This run uses the ASAP7 PDK with modified .lib files. The gates' delay, capacitance and power values were changed, so the results differ from those of the original ASAP7. The other PDK files (.lef, .gds, wire RC) are unchanged.

`src/rtl/mfm_classify_pkg.sv`:
```
// ============================================================================
// Module   : mfm_classify_pkg
// Purpose  : Shared MFM definitions: data-rate thresholds, nominal cell
//            counts, FSM state encodings and the interval classifier.
// Revision : 1.0 - initial release
// ============================================================================
`default_nettype none

package mfm_classify_pkg;

    // FSM encodings shared by every MFM block that tracks a reference edge
    typedef enum logic [0:0] {
        ST_IDLE    = 1'b0,
        ST_MEASURE = 1'b1
    } mfm_state_e;

    typedef enum logic [1:0] {
        SYM_S   = 2'd0,
        SYM_M   = 2'd1,
        SYM_L   = 2'd2,
        SYM_ERR = 2'd3
    } mfm_sym_e;

    // 16 MHz clock, DD 250 kbit/s
    localparam int unsigned MFM_DD_NOM_S = 64;
    localparam int unsigned MFM_DD_NOM_M = 96;
    localparam int unsigned MFM_DD_NOM_L = 128;
    localparam int unsigned MFM_DD_T_MIN = 48;
    localparam int unsigned MFM_DD_T_SM  = 80;
    localparam int unsigned MFM_DD_T_ML  = 112;
    localparam int unsigned MFM_DD_T_MAX = 144;

    // 16 MHz clock, HD 500 kbit/s
    localparam int unsigned MFM_HD_NOM_S = 32;
    localparam int unsigned MFM_HD_NOM_M = 48;
    localparam int unsigned MFM_HD_NOM_L = 64;
    localparam int unsigned MFM_HD_T_MIN = 24;
    localparam int unsigned MFM_HD_T_SM  = 40;
    localparam int unsigned MFM_HD_T_ML  = 56;
    localparam int unsigned MFM_HD_T_MAX = 72;

    function automatic mfm_sym_e mfm_classify_interval(
        input int unsigned n,
        input int unsigned t_min,
        input int unsigned t_sm,
        input int unsigned t_ml,
        input int unsigned t_max
    );
        if (n < t_min)      return SYM_ERR;
        else if (n < t_sm)  return SYM_S;
        else if (n < t_ml)  return SYM_M;
        else if (n < t_max) return SYM_L;
        else                return SYM_ERR;
    endfunction

endpackage

`default_nettype wire

```
`src/rtl/mfm_edge_detect.sv`:
```
// ============================================================================
// Module   : mfm_edge_detect
// Purpose  : Two-flop synchroniser plus history flop; one-cycle pulse on each
//            falling edge of an asynchronous active-low input.
// Revision : 1.0 - initial release
// ============================================================================
`default_nettype none

module mfm_edge_detect (
    input  logic i_Clk,
    input  logic i_Reset_n,
    input  logic i_Pin_n,
    output logic o_Fall
);

    logic sync1_q;
    logic sync2_q;
    logic hist_q;

    // Reset to 1 so an idle (high) line never produces a spurious edge
    always_ff @(posedge i_Clk) begin
        if (!i_Reset_n) begin
            sync1_q <= 1'b1;
            sync2_q <= 1'b1;
            hist_q  <= 1'b1;
        end else begin
            sync1_q <= i_Pin_n;
            sync2_q <= sync1_q;
            hist_q  <= sync2_q;
        end
    end

    assign o_Fall = hist_q & ~sync2_q;

endmodule

`default_nettype wire

```
`src/rtl/mfm_classify.sv`:
```
// ============================================================================
// Module   : mfm_classify
// Purpose  : Measures flux-edge intervals and emits S/M/L/Error strobes.
// Revision : 1.0 - initial release
// ============================================================================
`default_nettype none

module mfm_classify
    import mfm_classify_pkg::*;
#(
    parameter int unsigned CNT_W = 8,
    parameter int unsigned T_MIN = MFM_DD_T_MIN,
    parameter int unsigned T_SM  = MFM_DD_T_SM,
    parameter int unsigned T_ML  = MFM_DD_T_ML,
    parameter int unsigned T_MAX = MFM_DD_T_MAX
) (
    input  logic             i_Clk,
    input  logic             i_Reset_n,
    input  logic             i_Flux_n,
    output logic             o_S,
    output logic             o_M,
    output logic             o_L,
    output logic             o_Error,
    output logic [CNT_W-1:0] o_Interval
);

    localparam logic [CNT_W-1:0] C_T_MAX = CNT_W'(T_MAX);
    localparam logic [CNT_W-1:0] C_ONE   = CNT_W'(1);

    logic             w_fall;
    mfm_sym_e         w_sym;

    mfm_state_e       state_q,    state_d;
    logic [CNT_W-1:0] cnt_q,      cnt_d;
    logic [CNT_W-1:0] interval_q, interval_d;
    logic             s_q,   s_d;
    logic             m_q,   m_d;
    logic             l_q,   l_d;
    logic             err_q, err_d;

    mfm_edge_detect u_edge (
        .i_Clk     (i_Clk),
        .i_Reset_n (i_Reset_n),
        .i_Pin_n   (i_Flux_n),
        .o_Fall    (w_fall)
    );

    assign w_sym = mfm_classify_interval(32'(cnt_q), T_MIN, T_SM, T_ML, T_MAX);

    always_comb begin
        state_d    = state_q;
        cnt_d      = cnt_q;
        interval_d = interval_q;
        s_d        = 1'b0;
        m_d        = 1'b0;
        l_d        = 1'b0;
        err_d      = 1'b0;

        case (state_q)
            ST_IDLE: begin
                if (w_fall) begin
                    cnt_d   = C_ONE;
                    state_d = ST_MEASURE;
                end
            end
            ST_MEASURE: begin
                // Timeout is checked first so a coincident edge is dropped
                if (cnt_q == C_T_MAX) begin
                    err_d      = 1'b1;
                    interval_d = C_T_MAX;
                    cnt_d      = '0;
                    state_d    = ST_IDLE;
                end else if (w_fall) begin
                    interval_d = cnt_q;
                    cnt_d      = C_ONE;
                    case (w_sym)
                        SYM_S:   s_d   = 1'b1;
                        SYM_M:   m_d   = 1'b1;
                        SYM_L:   l_d   = 1'b1;
                        default: err_d = 1'b1;
                    endcase
                end else begin
                    cnt_d = cnt_q + C_ONE;
                end
            end
            default: state_d = ST_IDLE;
        endcase
    end

    always_ff @(posedge i_Clk) begin
        if (!i_Reset_n) begin
            state_q    <= ST_IDLE;
            cnt_q      <= '0;
            interval_q <= '0;
            s_q        <= 1'b0;
            m_q        <= 1'b0;
            l_q        <= 1'b0;
            err_q      <= 1'b0;
        end else begin
            state_q    <= state_d;
            cnt_q      <= cnt_d;
            interval_q <= interval_d;
            s_q        <= s_d;
            m_q        <= m_d;
            l_q        <= l_d;
            err_q      <= err_d;
        end
    end

    assign o_S        = s_q;
    assign o_M        = m_q;
    assign o_L        = l_q;
    assign o_Error    = err_q;
    assign o_Interval = interval_q;

endmodule

`default_nettype wire

```
`config.mk`:
```
export PLATFORM = asap7
export DESIGN_NAME = mfm_classify
export DESIGN_NICKNAME = d
export VERILOG_FILES = /design/src/rtl/mfm_classify_pkg.sv /design/src/rtl/mfm_edge_detect.sv /design/src/rtl/mfm_classify.sv
export SDC_FILE = /design/constraint.sdc
export NUM_CORES = 1
export LEC_CHECK = 0
export ABC_AREA = 1
export BUFFER_PORTS_ARGS = -buffer_cell BUFx2_ASAP7_75t_R
export CORE_ASPECT_RATIO = 1.2
export CORE_MARGIN = 1
export CORE_UTILIZATION = 35
export CORNER = TC
export CTS_CLUSTER_DIAMETER = 15
export DETAILED_ROUTE_END_ITERATION = 8
export PLACE_DENSITY = 0.58
export SYNTH_ARGS = -nofsm -noshare
export SYNTH_HDL_FRONTEND = slang
export SYNTH_SLANG_ARGS = --single-unit
export TC_NLDM_LIB_FILES = /design/modified/asap7sc7p5t_AO_RVT_TT_nldm_211120.lib /design/modified/asap7sc7p5t_INVBUF_RVT_TT_nldm_220122.lib /design/modified/asap7sc7p5t_OA_RVT_TT_nldm_211120.lib /design/modified/asap7sc7p5t_SIMPLE_RVT_TT_nldm_211120.lib /design/modified/asap7sc7p5t_SEQ_RVT_TT_nldm_220123.lib
```
`constraint.sdc`:
```
# times in ps, capacitances in fF
create_clock -name i_Clk -period 300 [get_ports i_Clk]
set_input_delay 45 -clock i_Clk [delete_from_list [all_inputs] [get_ports i_Clk]]
set_output_delay 45 -clock i_Clk [all_outputs]
set_load 5 [all_outputs]
```
`asap7_excerpts/config.mk`:
```
# Some lines of asap7/config.mk
# A value set with ?= is a default, which the design's own settings replace.
export DONT_USE_CELLS          = *x1p*_ASAP7* *xp*_ASAP7*
export DONT_USE_CELLS          += SDF* ICG*
export IO_PLACER_H             ?= M4
export IO_PLACER_V             ?= M5
export PLACE_DENSITY ?= 0.60
export MIN_ROUTING_LAYER       ?= M2
export MIN_CLK_ROUTING_LAYER   ?= M4
export MAX_ROUTING_LAYER       ?= M7
```
`asap7_excerpts/tech.lef`:
```
# Some lines of asap7/lef/asap7_tech_1x_201209.lef
LAYER M2
  TYPE ROUTING ;
  DIRECTION HORIZONTAL ;
  WIDTH 0.018 ;
  PITCH 0.045 0.036 ;
END M2
LAYER M3
  TYPE ROUTING ;
  DIRECTION VERTICAL ;
  PITCH 0.036 ;
  WIDTH 0.018 ;
END M3
LAYER M4
  TYPE ROUTING ;
  DIRECTION HORIZONTAL ;
  PITCH 0.048 ;
  WIDTH 0.024 ;
END M4
LAYER M5
  TYPE ROUTING ;
  DIRECTION VERTICAL ;
  PITCH 0.048 ;
  WIDTH 0.024 ;
END M5
LAYER M6
  TYPE ROUTING ;
  DIRECTION HORIZONTAL ;
  PITCH 0.064 ;
  WIDTH 0.032 ;
END M6
LAYER M7
  TYPE ROUTING ;
  DIRECTION VERTICAL ;
  PITCH 0.064 ;
  WIDTH 0.032 ;
  TYPE ROUTING ;
  DIRECTION VERTICAL ;
END M7
# Some lines of asap7/lef/asap7sc7p5t_28_R_1x_220121a.lef
SITE asap7sc7p5t
  CLASS CORE ;
  SIZE 0.054 BY 0.270 ;
END asap7sc7p5t
```
`asap7_excerpts/setRC.tcl`:
```
# Some lines of asap7/setRC.tcl
# kohm/um and fF/um, for estimates until the routed wires are extracted.
set_layer_rc -layer M2 -resistance 4.62311E-02 -capacitance 1.84542E-01
set_layer_rc -layer M3 -resistance 3.63251E-02 -capacitance 1.53955E-01
set_layer_rc -layer M4 -resistance 2.03083E-02 -capacitance 1.89434E-01
set_layer_rc -layer M5 -resistance 1.93005E-02 -capacitance 1.71593E-01
set_layer_rc -layer M6 -resistance 1.18619E-02 -capacitance 1.76146E-01
set_layer_rc -layer M7 -resistance 1.25311E-02 -capacitance 1.47030E-01
set_wire_rc -signal -resistance 3.23151E-02 -capacitance 1.73323E-01
set_wire_rc -clock -resistance 5.13971E-02 -capacitance 1.44549E-01
```
`asap7_excerpts/modified/cells.lib`:
```
/* modified .lib (not the original values) */
/* Excerpt of the modified library that the flow read. Cells: for some kinds of gate, the type with
   the most total area after synthesis of the first run. It also covers part of the worst setup path
   after synthesis of the first run. Some of that path's arcs have their delay table, with only the
   index points near the path's slews and loads. Further tables are examples, with their first few
   index points only. Units and nominal conditions, the same in each file, are given once.
   Everything else is left out. */
/* /design/modified/asap7sc7p5t_AO_RVT_TT_nldm_211120.lib (modified) */
library (asap7sc7p5t_AO_RVT_TT_nldm_211120) {
  delay_model : table_lookup;
  capacitive_load_unit (1,ff);
  leakage_power_unit : "1pW";
  time_unit : "1ps";
  voltage_unit : "1V";
  input_threshold_pct_fall : 50;
  input_threshold_pct_rise : 50;
  nom_voltage : 0.7;
  output_threshold_pct_fall : 50;
  output_threshold_pct_rise : 50;
  slew_lower_threshold_pct_fall : 10;
  slew_lower_threshold_pct_rise : 10;
  slew_upper_threshold_pct_fall : 90;
  slew_upper_threshold_pct_rise : 90;
  lu_table_template (delay_template_7x7_x1) {
    variable_1 : input_net_transition;
    variable_2 : total_output_net_capacitance;
  }
  cell (AOI21x1_ASAP7_75t_R) {
    area : 0.11664;
    leakage_power () {
      value : 77.445;
    }
    pin (Y) {
      direction : output;
      function : "(!A1 * !B) + (!A2 * !B)";
      max_capacitance : 23.04;
      timing () {
        related_pin : "A2";
        timing_sense : negative_unate;
        timing_type : combinational;
        cell_rise (delay_template_7x7_x1) {
          index_1 ("10, 20, 40");
          index_2 ("0.36, 0.72, 1.44");
          values ( \
            "8.06195, 9.18351, 11.4461", \
            "9.85059, 11.1519, 13.5641", \
            "12.3827, 13.9644, 16.8713" \
          );
        }
      }
    }
    pin (A1) {
      direction : input;
      capacitance : 1.2349;
    }
    pin (A2) {
      direction : input;
      capacitance : 1.06925;
    }
    pin (B) {
      direction : input;
      capacitance : 1.25915;
    }
  }
}
/* /design/modified/asap7sc7p5t_INVBUF_RVT_TT_nldm_220122.lib (modified) */
library (asap7sc7p5t_INVBUF_RVT_TT_nldm_211120) {
  lu_table_template (delay_template_7x7_x1) {
    variable_1 : input_net_transition;
    variable_2 : total_output_net_capacitance;
  }
  cell (BUFx2_ASAP7_75t_R) {
    area : 0.0729;
    leakage_power () {
      value : 96.8625;
    }
    pin (Y) {
      direction : output;
      function : "A";
      max_capacitance : 92.16;
    }
    pin (A) {
      direction : input;
      capacitance : 0.550307;
    }
  }
  cell (BUFx6f_ASAP7_75t_R) {
    area : 0.1458;
    pin (Y) {
      direction : output;
      function : "A";
      max_capacitance : 184.32;
      timing () {
        related_pin : "A";
        timing_sense : positive_unate;
        timing_type : combinational;
        cell_fall (delay_template_7x7_x1) {
          index_1 ("10, 20");
          index_2 ("5.76, 11.52, 23.04");
          values ( \
            "18.74, 22.2814, 28.5996", \
            "22.0702, 25.6119, 31.9151" \
          );
        }
      }
    }
    pin (A) {
      direction : input;
      capacitance : 1.23896;
    }
  }
  cell (INVx1_ASAP7_75t_R) {
    area : 0.04374;
    leakage_power () {
      value : 58.8326;
    }
    pin (Y) {
      direction : output;
      function : "!A";
      max_capacitance : 46.08;
    }
    pin (A) {
      direction : input;
      capacitance : 0.626127;
    }
  }
  cell (INVx4_ASAP7_75t_R) {
    area : 0.08748;
    pin (Y) {
      direction : output;
      function : "!A";
      max_capacitance : 184.32;
      timing () {
        related_pin : "A";
        timing_sense : negative_unate;
        timing_type : combinational;
        cell_rise (delay_template_7x7_x1) {
          index_1 ("20, 40, 80");
          index_2 ("2.88, 5.76");
          values ( \
            "9.35894, 12.5577", \
            "12.5698, 16.9735", \
            "16.9116, 22.947" \
          );
        }
      }
    }
    pin (A) {
      direction : input;
      capacitance : 2.35981;
    }
  }
}
/* /design/modified/asap7sc7p5t_OA_RVT_TT_nldm_211120.lib (modified) */
library (asap7sc7p5t_OA_RVT_TT_nldm_211120) {
  lu_table_template (delay_template_7x7_x1) {
    variable_1 : input_net_transition;
    variable_2 : total_output_net_capacitance;
  }
  power_lut_template (power_template_7x7_x1) {
    variable_1 : input_transition_time;
    variable_2 : total_output_net_capacitance;
  }
  cell (OAI21x1_ASAP7_75t_R) {
    area : 0.11664;
    leakage_power () {
      value : 84.051;
    }
    pin (Y) {
      direction : output;
      function : "(!A1 * !A2) + (!B)";
      max_capacitance : 46.08;
      timing () {
        related_pin : "A1";
        timing_sense : negative_unate;
        timing_type : combinational;
        cell_fall (delay_template_7x7_x1) {
          index_1 ("20, 40, 80");
          index_2 ("0.72, 1.44, 2.88");
          values ( \
            "7.74129, 9.61808, 12.9352", \
            "9.60483, 11.9008, 15.8066", \
            "12.029, 15.0808, 20.0498" \
          );
        }
      }
      internal_power () {
        related_pin : "B";
        when : "(!A1 * A2)";
        rise_power (power_template_7x7_x1) {
          index_1 ("5, 10");
          index_2 ("0.72, 1.44, 2.88");
          values ( \
            "0.265212, 0.268061, 0.272638", \
            "0.257487, 0.262646, 0.264521" \
          );
        }
      }
    }
    pin (A1) {
      direction : input;
      capacitance : 1.16802;
    }
    pin (A2) {
      direction : input;
      capacitance : 1.00012;
    }
    pin (B) {
      direction : input;
      capacitance : 1.31322;
    }
  }
}
/* /design/modified/asap7sc7p5t_SIMPLE_RVT_TT_nldm_211120.lib (modified) */
library (asap7sc7p5t_SIMPLE_RVT_TT_nldm_211120) {
  lu_table_template (delay_template_7x7_x1) {
    variable_1 : input_net_transition;
    variable_2 : total_output_net_capacitance;
  }
  power_lut_template (power_template_7x7_x1) {
    variable_1 : input_transition_time;
    variable_2 : total_output_net_capacitance;
  }
  cell (AND3x1_ASAP7_75t_R) {
    area : 0.08748;
    leakage_power () {
      value : 62.4712;
    }
    pin (Y) {
      direction : output;
      function : "(A * B * C)";
      max_capacitance : 46.08;
      timing () {
        related_pin : "A";
        timing_sense : positive_unate;
        timing_type : combinational;
        cell_rise (delay_template_7x7_x1) {
          index_1 ("5, 10, 20");
          index_2 ("0.72, 1.44, 2.88");
          values ( \
            "23.8745, 27.9973, 35.0481", \
            "25.2869, 29.4613, 36.4311", \
            "28.411, 32.4653, 39.5038" \
          );
        }
      }
    }
    pin (A) {
      direction : input;
      capacitance : 0.613345;
    }
    pin (B) {
      direction : input;
      capacitance : 0.575136;
    }
    pin (C) {
      direction : input;
      capacitance : 0.574382;
    }
  }
  cell (NAND2x1_ASAP7_75t_R) {
    area : 0.08748;
    leakage_power () {
      value : 104.008;
    }
    pin (Y) {
      direction : output;
      function : "(!A) + (!B)";
      max_capacitance : 46.08;
      timing () {
        related_pin : "B";
        timing_sense : negative_unate;
        timing_type : combinational;
        cell_fall (delay_template_7x7_x1) {
          index_1 ("20, 40, 80");
          index_2 ("0.72, 1.44");
          values ( \
            "9.60285, 12.3223", \
            "12.1295, 15.8852", \
            "15.0222, 20.1046" \
          );
        }
      }
    }
    pin (A) {
      direction : input;
      capacitance : 0.910968;
    }
    pin (B) {
      direction : input;
      capacitance : 0.911105;
    }
  }
  cell (NOR2x1_ASAP7_75t_R) {
    area : 0.08748;
    leakage_power () {
      value : 94.3722;
    }
    pin (Y) {
      direction : output;
      function : "(!A * !B)";
      max_capacitance : 46.08;
      internal_power () {
        related_pin : "B";
        rise_power (power_template_7x7_x1) {
          index_1 ("5, 10");
          index_2 ("0.72, 1.44, 2.88");
          values ( \
            "0.278259, 0.283712, 0.287631", \
            "0.269437, 0.277828, 0.280156" \
          );
        }
      }
    }
    pin (A) {
      direction : input;
      capacitance : 1.07146;
    }
    pin (B) {
      direction : input;
      capacitance : 1.08838;
    }
  }
  cell (NOR2x2_ASAP7_75t_R) {
    area : 0.1458;
    pin (Y) {
      direction : output;
      function : "(!A * !B)";
      max_capacitance : 92.16;
      timing () {
        related_pin : "B";
        timing_sense : negative_unate;
        timing_type : combinational;
        cell_fall (delay_template_7x7_x1) {
          index_1 ("5, 10, 20");
          index_2 ("1.44, 2.88");
          values ( \
            "6.21439, 8.21369", \
            "7.52274, 9.53627", \
            "9.67912, 12.2549" \
          );
        }
      }
    }
    pin (A) {
      direction : input;
      capacitance : 2.06595;
    }
    pin (B) {
      direction : input;
      capacitance : 2.19439;
    }
  }
  cell (OR2x2_ASAP7_75t_R) {
    area : 0.08748;
    leakage_power () {
      value : 91.6135;
    }
    pin (Y) {
      direction : output;
      function : "(A) + (B)";
      max_capacitance : 92.16;
      timing () {
        related_pin : "A";
        timing_sense : positive_unate;
        timing_type : combinational;
        cell_rise (delay_template_7x7_x1) {
          index_1 ("5, 10, 20");
          index_2 ("1.44, 2.88, 5.76");
          values ( \
            "21.8674, 25.8548, 32.9877", \
            "23.9525, 27.9587, 35.0949", \
            "27.9323, 31.8868, 39.0201" \
          );
        }
      }
    }
    pin (A) {
      direction : input;
      capacitance : 0.486448;
    }
    pin (B) {
      direction : input;
      capacitance : 0.499933;
    }
  }
}
/* /design/modified/asap7sc7p5t_SEQ_RVT_TT_nldm_220123.lib (modified) */
library (asap7sc7p5t_SEQ_RVT_TT_nldm_220123) {
  lu_table_template (delay_template_7x7) {
    variable_1 : input_net_transition;
    variable_2 : total_output_net_capacitance;
  }
  power_lut_template (passive_power_template_7x1) {
    variable_1 : input_transition_time;
  }
  cell (DFFHQNx1_ASAP7_75t_R) {
    area : 0.2916;
    leakage_power () {
      value : 227.44;
    }
    pin (QN) {
      direction : output;
      function : "IQN";
      max_capacitance : 46.08;
      timing () {
        related_pin : "CLK";
        timing_sense : non_unate;
        timing_type : rising_edge;
        cell_fall (delay_template_7x7) {
          index_1 ("5, 10");
          index_2 ("2.88, 5.76, 11.52");
          values ( \
            "64.2499, 77.7946, 100.283", \
            "66.1446, 79.6897, 102.173" \
          );
        }
      }
    }
    pin (CLK) {
      direction : input;
      capacitance : 0.398778;
      internal_power () {
        when : "(!D * !QN)";
        fall_power (passive_power_template_7x1) {
          index_1 ("5, 10, 20");
          values ( \
            "0.803372, 0.798567, 0.790308" \
          );
        }
      }
    }
    pin (D) {
      direction : input;
      capacitance : 0.46941;
    }
    ff (IQN,IQNN) {
      clocked_on : "CLK";
      next_state : "!D";
    }
  }
}
```
(results with the modified .lib)
* After elaboration in Yosys (flattened, before gate mapping) *
Cells that the tools add are included.

cells by class
  reductions and logical operators = 6
  multiply operators = 0
  add/subtract/negate cells = 1
  bitwise gates (word level) = 5
  div/mod/pow operators = 0
  muxes and demuxes = 19
  shifts and indexed selects = 0
  order comparisons = 4
  equal/unequal tests = 4

operator list
  cell                 number
  $mux 8               5
  $lt 8x7->1 const B   2
  $pmux 8 s2           1
  $mux 1               9
  $add 8x1->8 const B  1
  $eq 8x8->1 const B   1
  $lt 8x6->1 const B   1
  $lt 8x8->1 const B   1
  $mux 2               3
  $not 1->1            4
  $reduce_and 2->1     2
  $reduce_or 4->1      1
  $reduce_or 3->1      1
  $eq 2x1->1 const B   1
  $eq 2x2->1 const B   1
  $logic_not 2->1      1
  $ne 2x1->1 const B   1
  $pmux 1 s2           1
  $reduce_bool 2->1    1
  $and 1x1->1          1

word-level totals
  memories = 0
  bits in writable memories = 0
  bits in registers = 24
  output and inout bits = 12
  bits in latches = 0
  bits of input ports = 3
  ROM bits = 0

* Logic depth before layout (Yosys ltp) *
Gate-level depths: netlist of the first run.

  depth in word-level cells = 10
  mapped depth = 8
  mapped depth without buffers = 7

* Cells and area by module *
From an unflattened synthesis of the first run, not the netlist that was laid out.

second synthesis, totals
  cell total of the unflattened synthesis = 147
  area, all modules = 18.473 um^2

modules (own cells, without submodules)
  module           instances  cells each  area each (um^2)  sequential area each (um^2)
  mfm_classify     1          138         17.161            6.124
  mfm_edge_detect  1          9           1.312             0.875

* Worst setup path before layout of the first run *
OpenSTA, ideal clock, no wires.

  kind = register -> register
  start point = reg cnt_q[5]
  end point = reg cnt_q[1]
  stages on the path, launching flop included = 9
  clock period less this slack = 218.8 ps
  path buffers = 1
  path slack = 81.2 ps
  arrival = 196.7 ps
  data required time = 277.9 ps
  cell sequence = DFFHQNx1 INVx4 NOR2x2 NAND2x2 OAI21x1 BUFx6f NOR2x2 NAND2x1 AOI21x1

between the ends
  word-level cells in the longest chain between the ends = 3

RTL lines
  element                 RTL line             source
  start, declared         mfm_classify.sv:34   logic [CNT_W-1:0] cnt_q, cnt_d;
  start signal, assigned  mfm_classify.sv:101  cnt_q <= cnt_d;
  $eq 8x8->1              mfm_classify.sv:68   if (cnt_q == C_T_MAX) begin
  $mux 8                  mfm_classify.sv:68
  $pmux 8 s2              mfm_classify.sv:59   case (state_q)

No other way between the ends.
A chain may end at the register's enable or synchronous reset.

* Final worst setup path of the first run *
  start point = reg cnt_q[5]
  end point = reg interval_q[2], in the netlist o_Interval[2]

between the ends
  word-level cells in the longest chain between the ends = 3

RTL lines
  element                      RTL line             source
  $eq 8x8->1 (*)               mfm_classify.sv:68
  $reduce_bool 2->1 (no line)  --
  $reduce_and 2->1 (no line)   --
  end signal, assigned         mfm_classify.sv:102  interval_q <= interval_d;
  end, declared                mfm_classify.sv:35   logic [CNT_W-1:0] interval_q, interval_d;

Mark *: on every way between the ends. The rest lies on a longest branch, timed or not.

* The excerpt's cells in the synthesized netlist of the first run *
cells by type
  library cell      number  area (um^2)
  DFFHQNx1          24      6.998
  NOR2x1            23      2.012
  OAI21x1           16      1.866
  NAND2x1           14      1.225
  INVx1             22      0.962
  AOI21x1           8       0.933
  AND3x1            9       0.787
  NOR2x2            5       0.729
  INVx4             2       0.175
  BUFx2             2       0.146
  BUFx6f            1       0.146
  OR2x2             1       0.087
  other types (10)  25      2.464
  all cells         152     18.531

* Cell delays on the worst setup path before layout of the first run *
OpenSTA, ideal clock, no wires.

launch
  kind = register -> register
  clock arrival at the launching flip-flop = 0.0 ps

arc by arc
  library cell  timing arc  edge in and out  slew at the input (ps)  output load (fF)  arc delay (ps)
  DFFHQNx1      CLK to QN   rise to fall     0.0                     5.78              76.0
  INVx4         A to Y      fall to rise     58.0                    4.14              16.8
  NOR2x2        B to Y      rise to fall     19.3                    1.70              10.0
  NAND2x2       A to Y      fall to rise     17.8                    4.07              19.1
  OAI21x1       A1 to Y     rise to fall     24.3                    2.26              12.1
  BUFx6f        A to Y      fall to fall     15.5                    8.35              22.2
  NOR2x2        B to Y      fall to rise     13.4                    7.21              18.5
  NAND2x1       B to Y      rise to fall     32.5                    1.07              12.8
  AOI21x1       A2 to Y     fall to rise     14.8                    0.47              9.3

end of the path
  arrival = 196.7 ps
  data required time = 277.9 ps
  path slack = 81.2 ps

(results with the modified .lib)
==> results of run 1 <==
[logic make-up (layout without fill, tap and decap cells)]
| kind of cell | Yosys count | after routing |
|---|---|---|
| simple gates | 61 | 61 |
| compound gates | 34 | 34 |
| buf+inv | 33 | 48 |
| flops | 24 | 24 |
[power by group]
group          switching, mW  internal, mW  leakage [nW]  total [mW]
registers            0.00135         0.134          5.21       0.136
logic                 0.0110       0.00474          11.5      0.0157
clock network         0.0258        0.0247         0.315      0.0506
total                 0.0381         0.164          17.0       0.202
[metal layers]
layer / vias to the layer above / wire length (um) / global-route usage
M1: 499 / - / -
M2: 628 / 113 / 0.0867
M3: 39 / 153 / 0.100
M4: 13 / 13 / 0.0118
M5: 0 / 10 / 0.0180
M6: 0 / 0 / 0
M7: - / 0 / 0
[cells in the mapped netlist (all sizes together)]
cell type,instances,share of area
NAND2,16,0.082
AND2,3,0.017
OR3,1,0.0047
NOR2,28,0.15
DFFHQN,24,0.38
AOI21,8,0.050
AO21,8,0.038
OR2,1,0.0047
OA21,2,0.011
NAND3,2,0.017
NOR3,1,0.0087
BUF,4,0.020
AND3,9,0.042
INV,29,0.077
OAI21,16,0.10
[stage by stage]
step | instance area (um^2) | hold WS, ps | setup WS (ps)
6_report | 21.3 | 18.0 | 52.5
5_1_grt | 21.3 | 16.1 | 40.2
4_1_cts | 21.3 | 16.3 | 51.7
3_5_place_dp | 21.0 | 48.9 | 51.4
3_3_place_gp | 21.0 | 48.2 | 54.0
2_1_floorplan | 18.5 | 47.7 | 81.2
[critical path: stages (launching register included)]
cell      delay (ps)
DFFHQNx1          92
INVx4             16
NOR2x2            11
NAND2x2           14
OAI21x1           37
AND2x4            44
OAI21x1           11
NOR2x1             9
[layout make-up]
cell class / instances / area [um^2]
Clock buffer: 4 / 0.394
Fill cell: 269 / 30.2
Inverter: 29 / 1.43
Multi-Input combinational cell: 95 / 9.72
Sequential cell: 24 / 7.00
Tap cell: 58 / 1.69
Timing Repair Buffer: 15 / 1.11
[worst paths after layout]
kind / start / slack, ps / cells past startpoint / endpoint
worst max-delay path: cnt_q[5] / 52 / 7 / o_Interval[2]
worst min-delay path: i_Flux_n / 18 / 2 / u_edge.sync1_q
worst max register to register: cnt_q[5] / 52 / 7 / o_Interval[2]
worst min register to register: u_edge.sync1_q / 47 / 1 / u_edge.sync2_q
[cell usage in the layout (no fill, tap or decap), types with 8 or more instances in the layout]
master,synthesis,routed
NOR2x1,23,23
NAND2x1,14,14
INVx1,22,22
OAI21x1,16,16
AOI21x1,8,8
AND3x1,9,9
DFFHQNx1,24,24
AO21x1,8,8
BUFx2,2,17
==> flow_summary.ini, run 1 <==
[outcome]
status = completed

[synthesis]
synth_cell_types = 22
synthSimpleGateAreaFrac = 0.325
yosys_register_bits = 24
synth_comb_area_leader = simple AND/OR/NAND/NOR gates
ys_warn_count = 1
synthAdderAreaFrac = 0
ys_seq_area_frac = 0.378
syn_avg_cell_area_um2 = 0.122
synth_compound_area_frac = 0.200
synth_fp_nets = 155
synth_xor_area_frac = 0
netlist_area_um2 = 18.5
netlist_instances = 152

[cts]
htree_levels = 1
post-cts-setup-buffer-count = 0
cts_tree = built
hold_buffers = 0
numCtsBuffers = 3
clockBufferDepth = 2
path_clk_slew_ps = 35
post_cts_resized = 0
cts.sinks = 24
clk_latency_ps = 45
cts_root_buf = BUFx2

[pwr]
ir_drop_mv = 1.57
p_total_mw = 0.202
leakage_nw = 17.0
power_density_nw_per_um2 = 9450

[critical_path]
start_kind = flip-flop
critPathKind = reg2reg
cp_max_fo = 11
worstSetupEndpointType = flip-flop
cp_data_required_time_ps = 334
arrival_ps = 282

[floorplanning]
ios = 15
rows = 29
die-area_um2 = 86.2
start_util = 0.359
die_h_um = 9.97
chipWidth_um = 8.64
coreArea_um2 = 51.6

[route]
wirelength_um = 290
via_per_inst = 5.24
drc = 0
first_pass_iters = 2
ant_nets = 0
drtIter0Drc = 26
dr_total_vias = 1179
wl_per_cell_um = 1.29

[sta]
fin_tns_setup_ps = 0
final.min_clock_period_ps = 248
tightest_slew_ps = 86.7
report.final.slew_viol_count = 0
fin_crit_sh = 0.825
maxSlewHeadroom = 0.729
finalSetupViolCount = 0
hold_viol_final = 0
clock.fmax_mhz = 4040
skew_ps = 3.89
rsz0062_at_grt = no

[final_layout]
area_growth_syn_to_layout_pct = 15.2
stdcell_count = 225
utilization = 0.414
num_antenna_cells = 0
drive_gt1_frac = 0.234
fin_nets = 171

[global_routing]
globalRouteOverflowTotal = 0
first_global_vias = 1189
grt_max_degree = 14
track_usage = 0.0449
grt_pass1_wl_um = 496

[place]
dp_cells = 221
port-buffer-count = 14
hpwl_um = 234
gp_congestion = 0.486

[flow_run]
cap_violations = 0

[hold_path]
hp-class = in2reg
No activity file was read; power rests on OpenSTA's default activity.
==> run 2, diff against run 1 <==
--- a/config.mk
+++ b/config.mk
@@ -5,7 +5,7 @@
 export SDC_FILE = /design/constraint.sdc
 export NUM_CORES = 1
 export LEC_CHECK = 0
-export ABC_AREA = 1
+export ABC_AREA = 0
 export BUFFER_PORTS_ARGS = -buffer_cell BUFx2_ASAP7_75t_R
 export CORE_ASPECT_RATIO = 1.2
 export CORE_MARGIN = 1
@@ -13,7 +13,7 @@
 export CORNER = TC
 export CTS_CLUSTER_DIAMETER = 15
 export DETAILED_ROUTE_END_ITERATION = 8
-export PLACE_DENSITY = 0.58
+export PLACE_DENSITY = 0.6
 export SYNTH_ARGS = -nofsm -noshare
 export SYNTH_HDL_FRONTEND = slang
 export SYNTH_SLANG_ARGS = --single-unit
==> constraint.sdc (replaced) <==
# times in ps, capacitances in fF
create_clock -name i_Clk -period 220 [get_ports i_Clk]
set_input_delay 33 -clock i_Clk [delete_from_list [all_inputs] [get_ports i_Clk]]
set_output_delay 33 -clock i_Clk [all_outputs]
set_load 5 [all_outputs]
(results with the modified .lib)
==> run 2 against run 1 <==
Effect of this change: worst setup slack got worse by 69 ps; register-to-register slack got worse by 69 ps; synthesized cell count is 7.2% lower; die area is the same; the run now ends with setup timing unresolved; routed wire length up 16%; global-route usage up 0.29 points; first-iteration DRC count rose by 81%; final area is 4.9% higher.
==> flow_summary.ini, run 2 <==
[pwr]
power_density_nw_per_um2 = 11700
ir_drop_mv = 2.08
seqPwrFrac = 0.706
p_sw_frac = 0.198
leakage_nw = 18.0
internal_power_mw = 0.210
combPwrFrac = 0.077
power_frac_clock = 0.217
netSwitchingPower_mw = 0.0518

[global_routing]
use_m2 = 0.0992
globalRouteOverflowTotal = 0
m3_usage = 0.106
first_global_vias = 1177
grt_pass1_wl_um = 537
grt_max_degree = 18
track_usage = 0.0477
grt_busiest_layer = M3
use_m4 = 0.0104

[final_layout]
utilization = 0.434
layout_commonest_cell = BUFx3
area_growth_syn_to_layout_pct = 20.9
num_antenna_cells = 0
layout_common_cells = BUFx3, DFFHQNx1, INVx1
fill_cells = 266
drive_gt1_frac = 0.462
stdcell_count = 231
fin_nets = 177

[critical_path]
start_kind = flip-flop
r2r-start = cnt_q[2]
cp_max_fo = 5
cpLargestDelayFamily = simple AND/OR/NAND/NOR gates
crit_chain = BUFx3 -> OR5x1 -> AND2x2 -> OA211x2 -> OA21x2
crit_path_top_delay_cell = DFFHQNx1
arrival_ps = 284
worstSetupEndpointType = flip-flop
crit_start = cnt_q[2]
cpPeakStageDelay_ps = 79
cp_data_required_time_ps = 268
critPathKind = reg2reg
path_buf_inv = 1

[place]
dp_cells = 219
hpwl_um = 251
pre_cts_slack_ps = -9.95
port-buffer-count = 14
gp_congestion = 0.491

[flow_run]
cap_violations = 0

[sta]
rsz0062_at_grt = yes
final.min_clock_period_ps = 236
skew_ps = 3.78
report.final.slew_viol_count = 0
fin_crit_sh = 1.07
hold_viol_final = 0
finalSetupViolCount = 13
whs_ps = 3.89
maxSlewHeadroom = 0.785
tightest_slew_ps = 68.8
setup_ws_ps = -16.2
clock.fmax_mhz = 4230
fin_tns_setup_ps = -107

[cts]
cts.sinks = 24
path_clk_slew_ps = 37
cts_root_buf = BUFx2
hold_buffers = 0
clockBufferDepth = 2
numCtsBuffers = 3
htree_levels = 1
cts_tree = built
clk_latency_ps = 46

[synthesis]
netlist_instances = 141
synth_top_cell_area_share = 0.378
synth_top_cell_by_area = DFFHQNx1
netlist_area_um2 = 18.5
yosys_register_bits = 24
syn_avg_cell_area_um2 = 0.131
synth_fp_nets = 144
ys_warn_count = 1
synth_xor_area_frac = 0.00865
synth_compound_area_frac = 0.256
synth_comb_area_leader = compound AO/OA/AOI/OAI gates
synth.area.top_cells = DFFHQNx1, OA211x2, AOI211x1
synth.most_common_cell = DFFHQNx1
synth_flop_cell = DFFHQNx1
synth_cell_types = 27
synthAdderAreaFrac = 0
async_flop_share = 0
synthSimpleGateAreaFrac = 0.224
synthTopCellsByCount = DFFHQNx1, INVx1, OA211x2
ys_seq_area_frac = 0.378

[floorplanning]
die_h_um = 9.97
coreArea_um2 = 51.6
rows = 29
chipWidth_um = 8.64
ios = 15
die-area_um2 = 86.2
start_util = 0.359

[outcome]
status = finished with violations
violations = setup timing

[route]
wirelength_um = 336
drc = 0
wl_per_cell_um = 1.45
ant_nets = 0
dr_total_vias = 1347
via_per_inst = 5.83
drtIter0Drc = 47
first_pass_iters = 3

[hold_path]
hp-class = in2reg
worstHoldStart = i_Flux_n
[run 2: area by class of cell]
| cell class | instances | area, um^2 | area share |
|---|---|---|---|
| flip-flops and latches | 24 | 7.01 | 0.313 |
| repair buffers | 40 | 3.30 | 0.147 |
| well taps | 58 | 1.69 | 0.0755 |
| clock buffers | 3 | 0.219 | 0.00977 |
| multi-input cells | 83 | 9.07 | 0.405 |
| inverters | 22 | 1.04 | 0.0462 |
| clock inverters | 1 | 0.0729 | 0.00326 |
[run 2: cells by family (layout without fill, tap and decap cells)]
kind of cell | after synthesis | in the layout
and+or+nand+nor | 44 | 44
buffers and inverters | 34 | 66
DFF | 24 | 24
xor gates and xnor gates | 1 | 1
AOI/OAI and AO/OA | 38 | 38
[run 2: final timing paths]
path                                  endpoint  slack, ps  cells past startpoint
worst max register to register        cnt_q[5]        -16                      5
worst min-delay path            u_edge.sync1_q          4                      2
worst min register to register  u_edge.sync2_q         44                      1
worst max-delay path                  cnt_q[5]        -16                      5
[run 2: repair_timing]
action                                  4_1_cts  5_1_grt
resized for setup                             1        0
pin swaps                                     9        4
hold endpoints to repair                      0        0
endpoints found under the setup margin       14       16
setup buffers                                 1        7
[run 2: metal layers]
layer,routed length (um),share of wire
M2,128,0.38
M3,183,0.54
M4,18,0.054
M5,7,0.021
M6,0,0
M7,0,0
[run 2: metrics by stage]
step | instance area (um^2) | total power, mW
6_report | 22.4 | 0.262
5_1_grt | 22.4 | 0.267
3_3_place_gp | 21.4 | 0.210
2_1_floorplan | 18.5 | 0.209
4_1_cts | 21.8 | 0.260
3_5_place_dp | 21.4 | 0.210
[run 2: power by group through the flow]
stage / combinational (mW) / sequential (mW) / clock, mW
2_1_floorplan: 0.0173 / 0.192 / 0
3_3_place_gp: 0.0175 / 0.193 / 0
3_5_place_dp: 0.0175 / 0.193 / 0
4_1_cts: 0.0183 / 0.185 / 0.0573
5_1_grt: 0.0209 / 0.185 / 0.0611
6_report: 0.0201 / 0.185 / 0.0567
==> run 3, diff against run 2 <==
--- a/config.mk
+++ b/config.mk
@@ -11,9 +11,11 @@
 export CORE_MARGIN = 1
 export CORE_UTILIZATION = 35
 export CORNER = TC
+export CTS_BUF_LIST = BUFx4_ASAP7_75t_R BUFx8_ASAP7_75t_R BUFx16f_ASAP7_75t_R
 export CTS_CLUSTER_DIAMETER = 15
 export DETAILED_ROUTE_END_ITERATION = 8
 export PLACE_DENSITY = 0.6
+export SETUP_SLACK_MARGIN = 15.0
 export SYNTH_ARGS = -nofsm -noshare
 export SYNTH_HDL_FRONTEND = slang
 export SYNTH_SLANG_ARGS = --single-unit
(results with the modified .lib)
==> run 3 against run 2 <==
Effect of this change: the flow still finishes with violations (setup timing); critical path depth is 1 higher; first-iteration DRC count is 55% lower; via count is 0.37% lower; combinational power is 7% lower; non-clock buffer count is 1 higher; fmax is 1.1% higher; sequential share of layout area is 0.64 points lower; global-route usage is 0.21 points higher; final area is 2.1% higher; die area stayed put; clock skew is 1.3 ps lower; routed wire length stayed put; critical path type unchanged; highest routed layer unchanged.
==> flow_summary.ini, run 3 (same netlist as run 2, synthesis figures left out) <==
[place]
hpwl_um = 255
place_area_um2 = 21.6
gp_congestion = 0.492
pre_cts_slack_ps = -12.1
port-buffer-count = 14

[final_layout]
drive_gt1_frac = 0.471
num_antenna_cells = 0
layout_common_cells = BUFx3, DFFHQNx1, INVx1
layout_commonest_cell = BUFx3
postLayoutCellArea_um2 = 22.9
area_growth_syn_to_layout_pct = 23.4
fin_nets = 178

[critical_path]
start_kind = flip-flop
r2r_cells = 6
crit_chain = BUFx3 -> NAND2x2 -> OR5x1 -> BUFx3 -> AO21x1 -> OA211x2
cpPeakStageDelay_ps = 68
cp_max_fo = 6
critPathKind = reg2reg
r2r-end = cnt_q[0]
worst-path-stages = 6
crit_top_cell = BUFx3
cpLargestDelayFamily = simple AND/OR/NAND/NOR gates
r2r-start = cnt_q[5]
cp_data_required_time_ps = 266
worstSetupEndpointType = flip-flop
r2r_setup_slack_ps = -14
arrival_ps = 280
crit_path_top_delay_cell = OR5x1
path_buf_inv = 2

[sta]
hold_viol_final = 0
fin_crit_sh = 1.06
skew_ps = 2.47
tightest_slew_ps = 70.3
fin_tns_setup_ps = -103
report.final.slew_viol_count = 0
final.min_clock_period_ps = 234
setup_ws_ps = -13.8
rsz0062_at_grt = yes
maxSlewHeadroom = 0.780
finalSetupViolCount = 15
clock.fmax_mhz = 4280

[global_routing]
globalRouteOverflowTotal = 0
track_usage = 0.0499
first_global_vias = 1313
grt_max_degree = 18
grt_pass1_wl_um = 572

[cts]
clockBufferDepth = 2
path_clk_slew_ps = 23
clk_latency_ps = 50
htree_levels = 1
cts.sinks = 24
cts_tree = built
numCtsBuffers = 3
cts_root_buf = BUFx4

[outcome]
violations = setup timing
status = finished with violations

[route]
via_per_inst = 5.78
ant_nets = 0
top_layer_used = M5
drtIter0Drc = 21
first_pass_iters = 3
wl_per_cell_um = 1.45
dr_total_vias = 1342
drc = 0
wirelength_um = 336
drt-m2-wl_um = 137
dr_wl_m3_um = 177
wl_m4_um = 15

[pwr]
power_frac_clock = 0.287
power_density_nw_per_um2 = 12500
leakage_nw = 18.9
ir_drop_mv = 2.84
internal_power_mw = 0.237
p_sw_frac = 0.173
netSwitchingPower_mw = 0.0496
seqPwrFrac = 0.647
combPwrFrac = 0.065

[floorplanning]
rows = 29
ios = 15
coreArea_um2 = 51.6
die_h_um = 9.97
die-area_um2 = 86.2
start_util = 0.359
chipWidth_um = 8.64

[hold_path]
worstHoldStart = i_Flux_n
hp-class = in2reg
min_to = u_edge.sync1_q
holdPathStages = 2

[flow_run]
cap_violations = 0
## run 3: through the flow
step                 util  instances  hold WS [ps]  power [mW]
floorplan               -        141          45.6       0.209
global placement    0.419        221          50.5       0.211
detailed placement  0.419        221          50.5       0.211
CTS                 0.436        229          5.61       0.287
global route        0.443        232          5.29       0.291
finish              0.443        232          5.77       0.286
## run 3: worst register-to-register path: stages, from the launching register on
cell,delay [ps]
DFFHQNx1,57
BUFx3,23
NAND2x2,9
OR5x1,69
BUFx3,30
AO21x1,17
OA211x2,26
## run 3: final cells by class
| type | count | area [um^2] |
|---|---|---|
| tap | 58 | 1.69 |
| sequential | 24 | 7.01 |
| multi-input combinational | 83 | 9.07 |
| clock buffer | 4 | 0.481 |
| timing repair buffer | 41 | 3.56 |
| inverter | 22 | 1.05 |
| fill | 273 | 28.7 |
## run 3: what timing repair did
item                                    CTS  global route
endpoints found under the setup margin   17            19
cloned                                    0             0
resized for setup                         1             5
setup buffers                             4             3
pin swaps                                11             7
hold buffers                              0             0
## run 3: power groups by stage
stage                     combinational, mW  clock (mW)  sequential, mW
final                                0.0187      0.0822           0.185
after global routing                 0.0195      0.0862           0.185
after CTS                            0.0187      0.0826           0.185
after detailed placement             0.0177           0           0.193
after global placement               0.0176           0           0.193
after floorplan                      0.0173           0           0.192
## run 3: per-layer routing
layer / vias to the layer above / track usage
M6: 0 / 0
M3: 44 / 0.114
M2: 730 / 0.105
M7: - / 0
M4: 9 / 0.0113
M1: 559 / -
M5: 0 / 0.00851
## run 3: worst max-delay path by stage
| stage | startpoint | end | slack [ps] |
|---|---|---|---|
| detailed placement | cnt_q[3] | cnt_q[7] | -12 |
| CTS | cnt_q[3] | cnt_q[5] | -12 |
| floorplan | cnt_q[1] | o_Interval[0] | -12 |
| finish | cnt_q[5] | cnt_q[0] | -14 |
| global placement | cnt_q[0] | o_Interval[3] | -12 |
| global route | cnt_q[3] | cnt_q[5] | -17 |
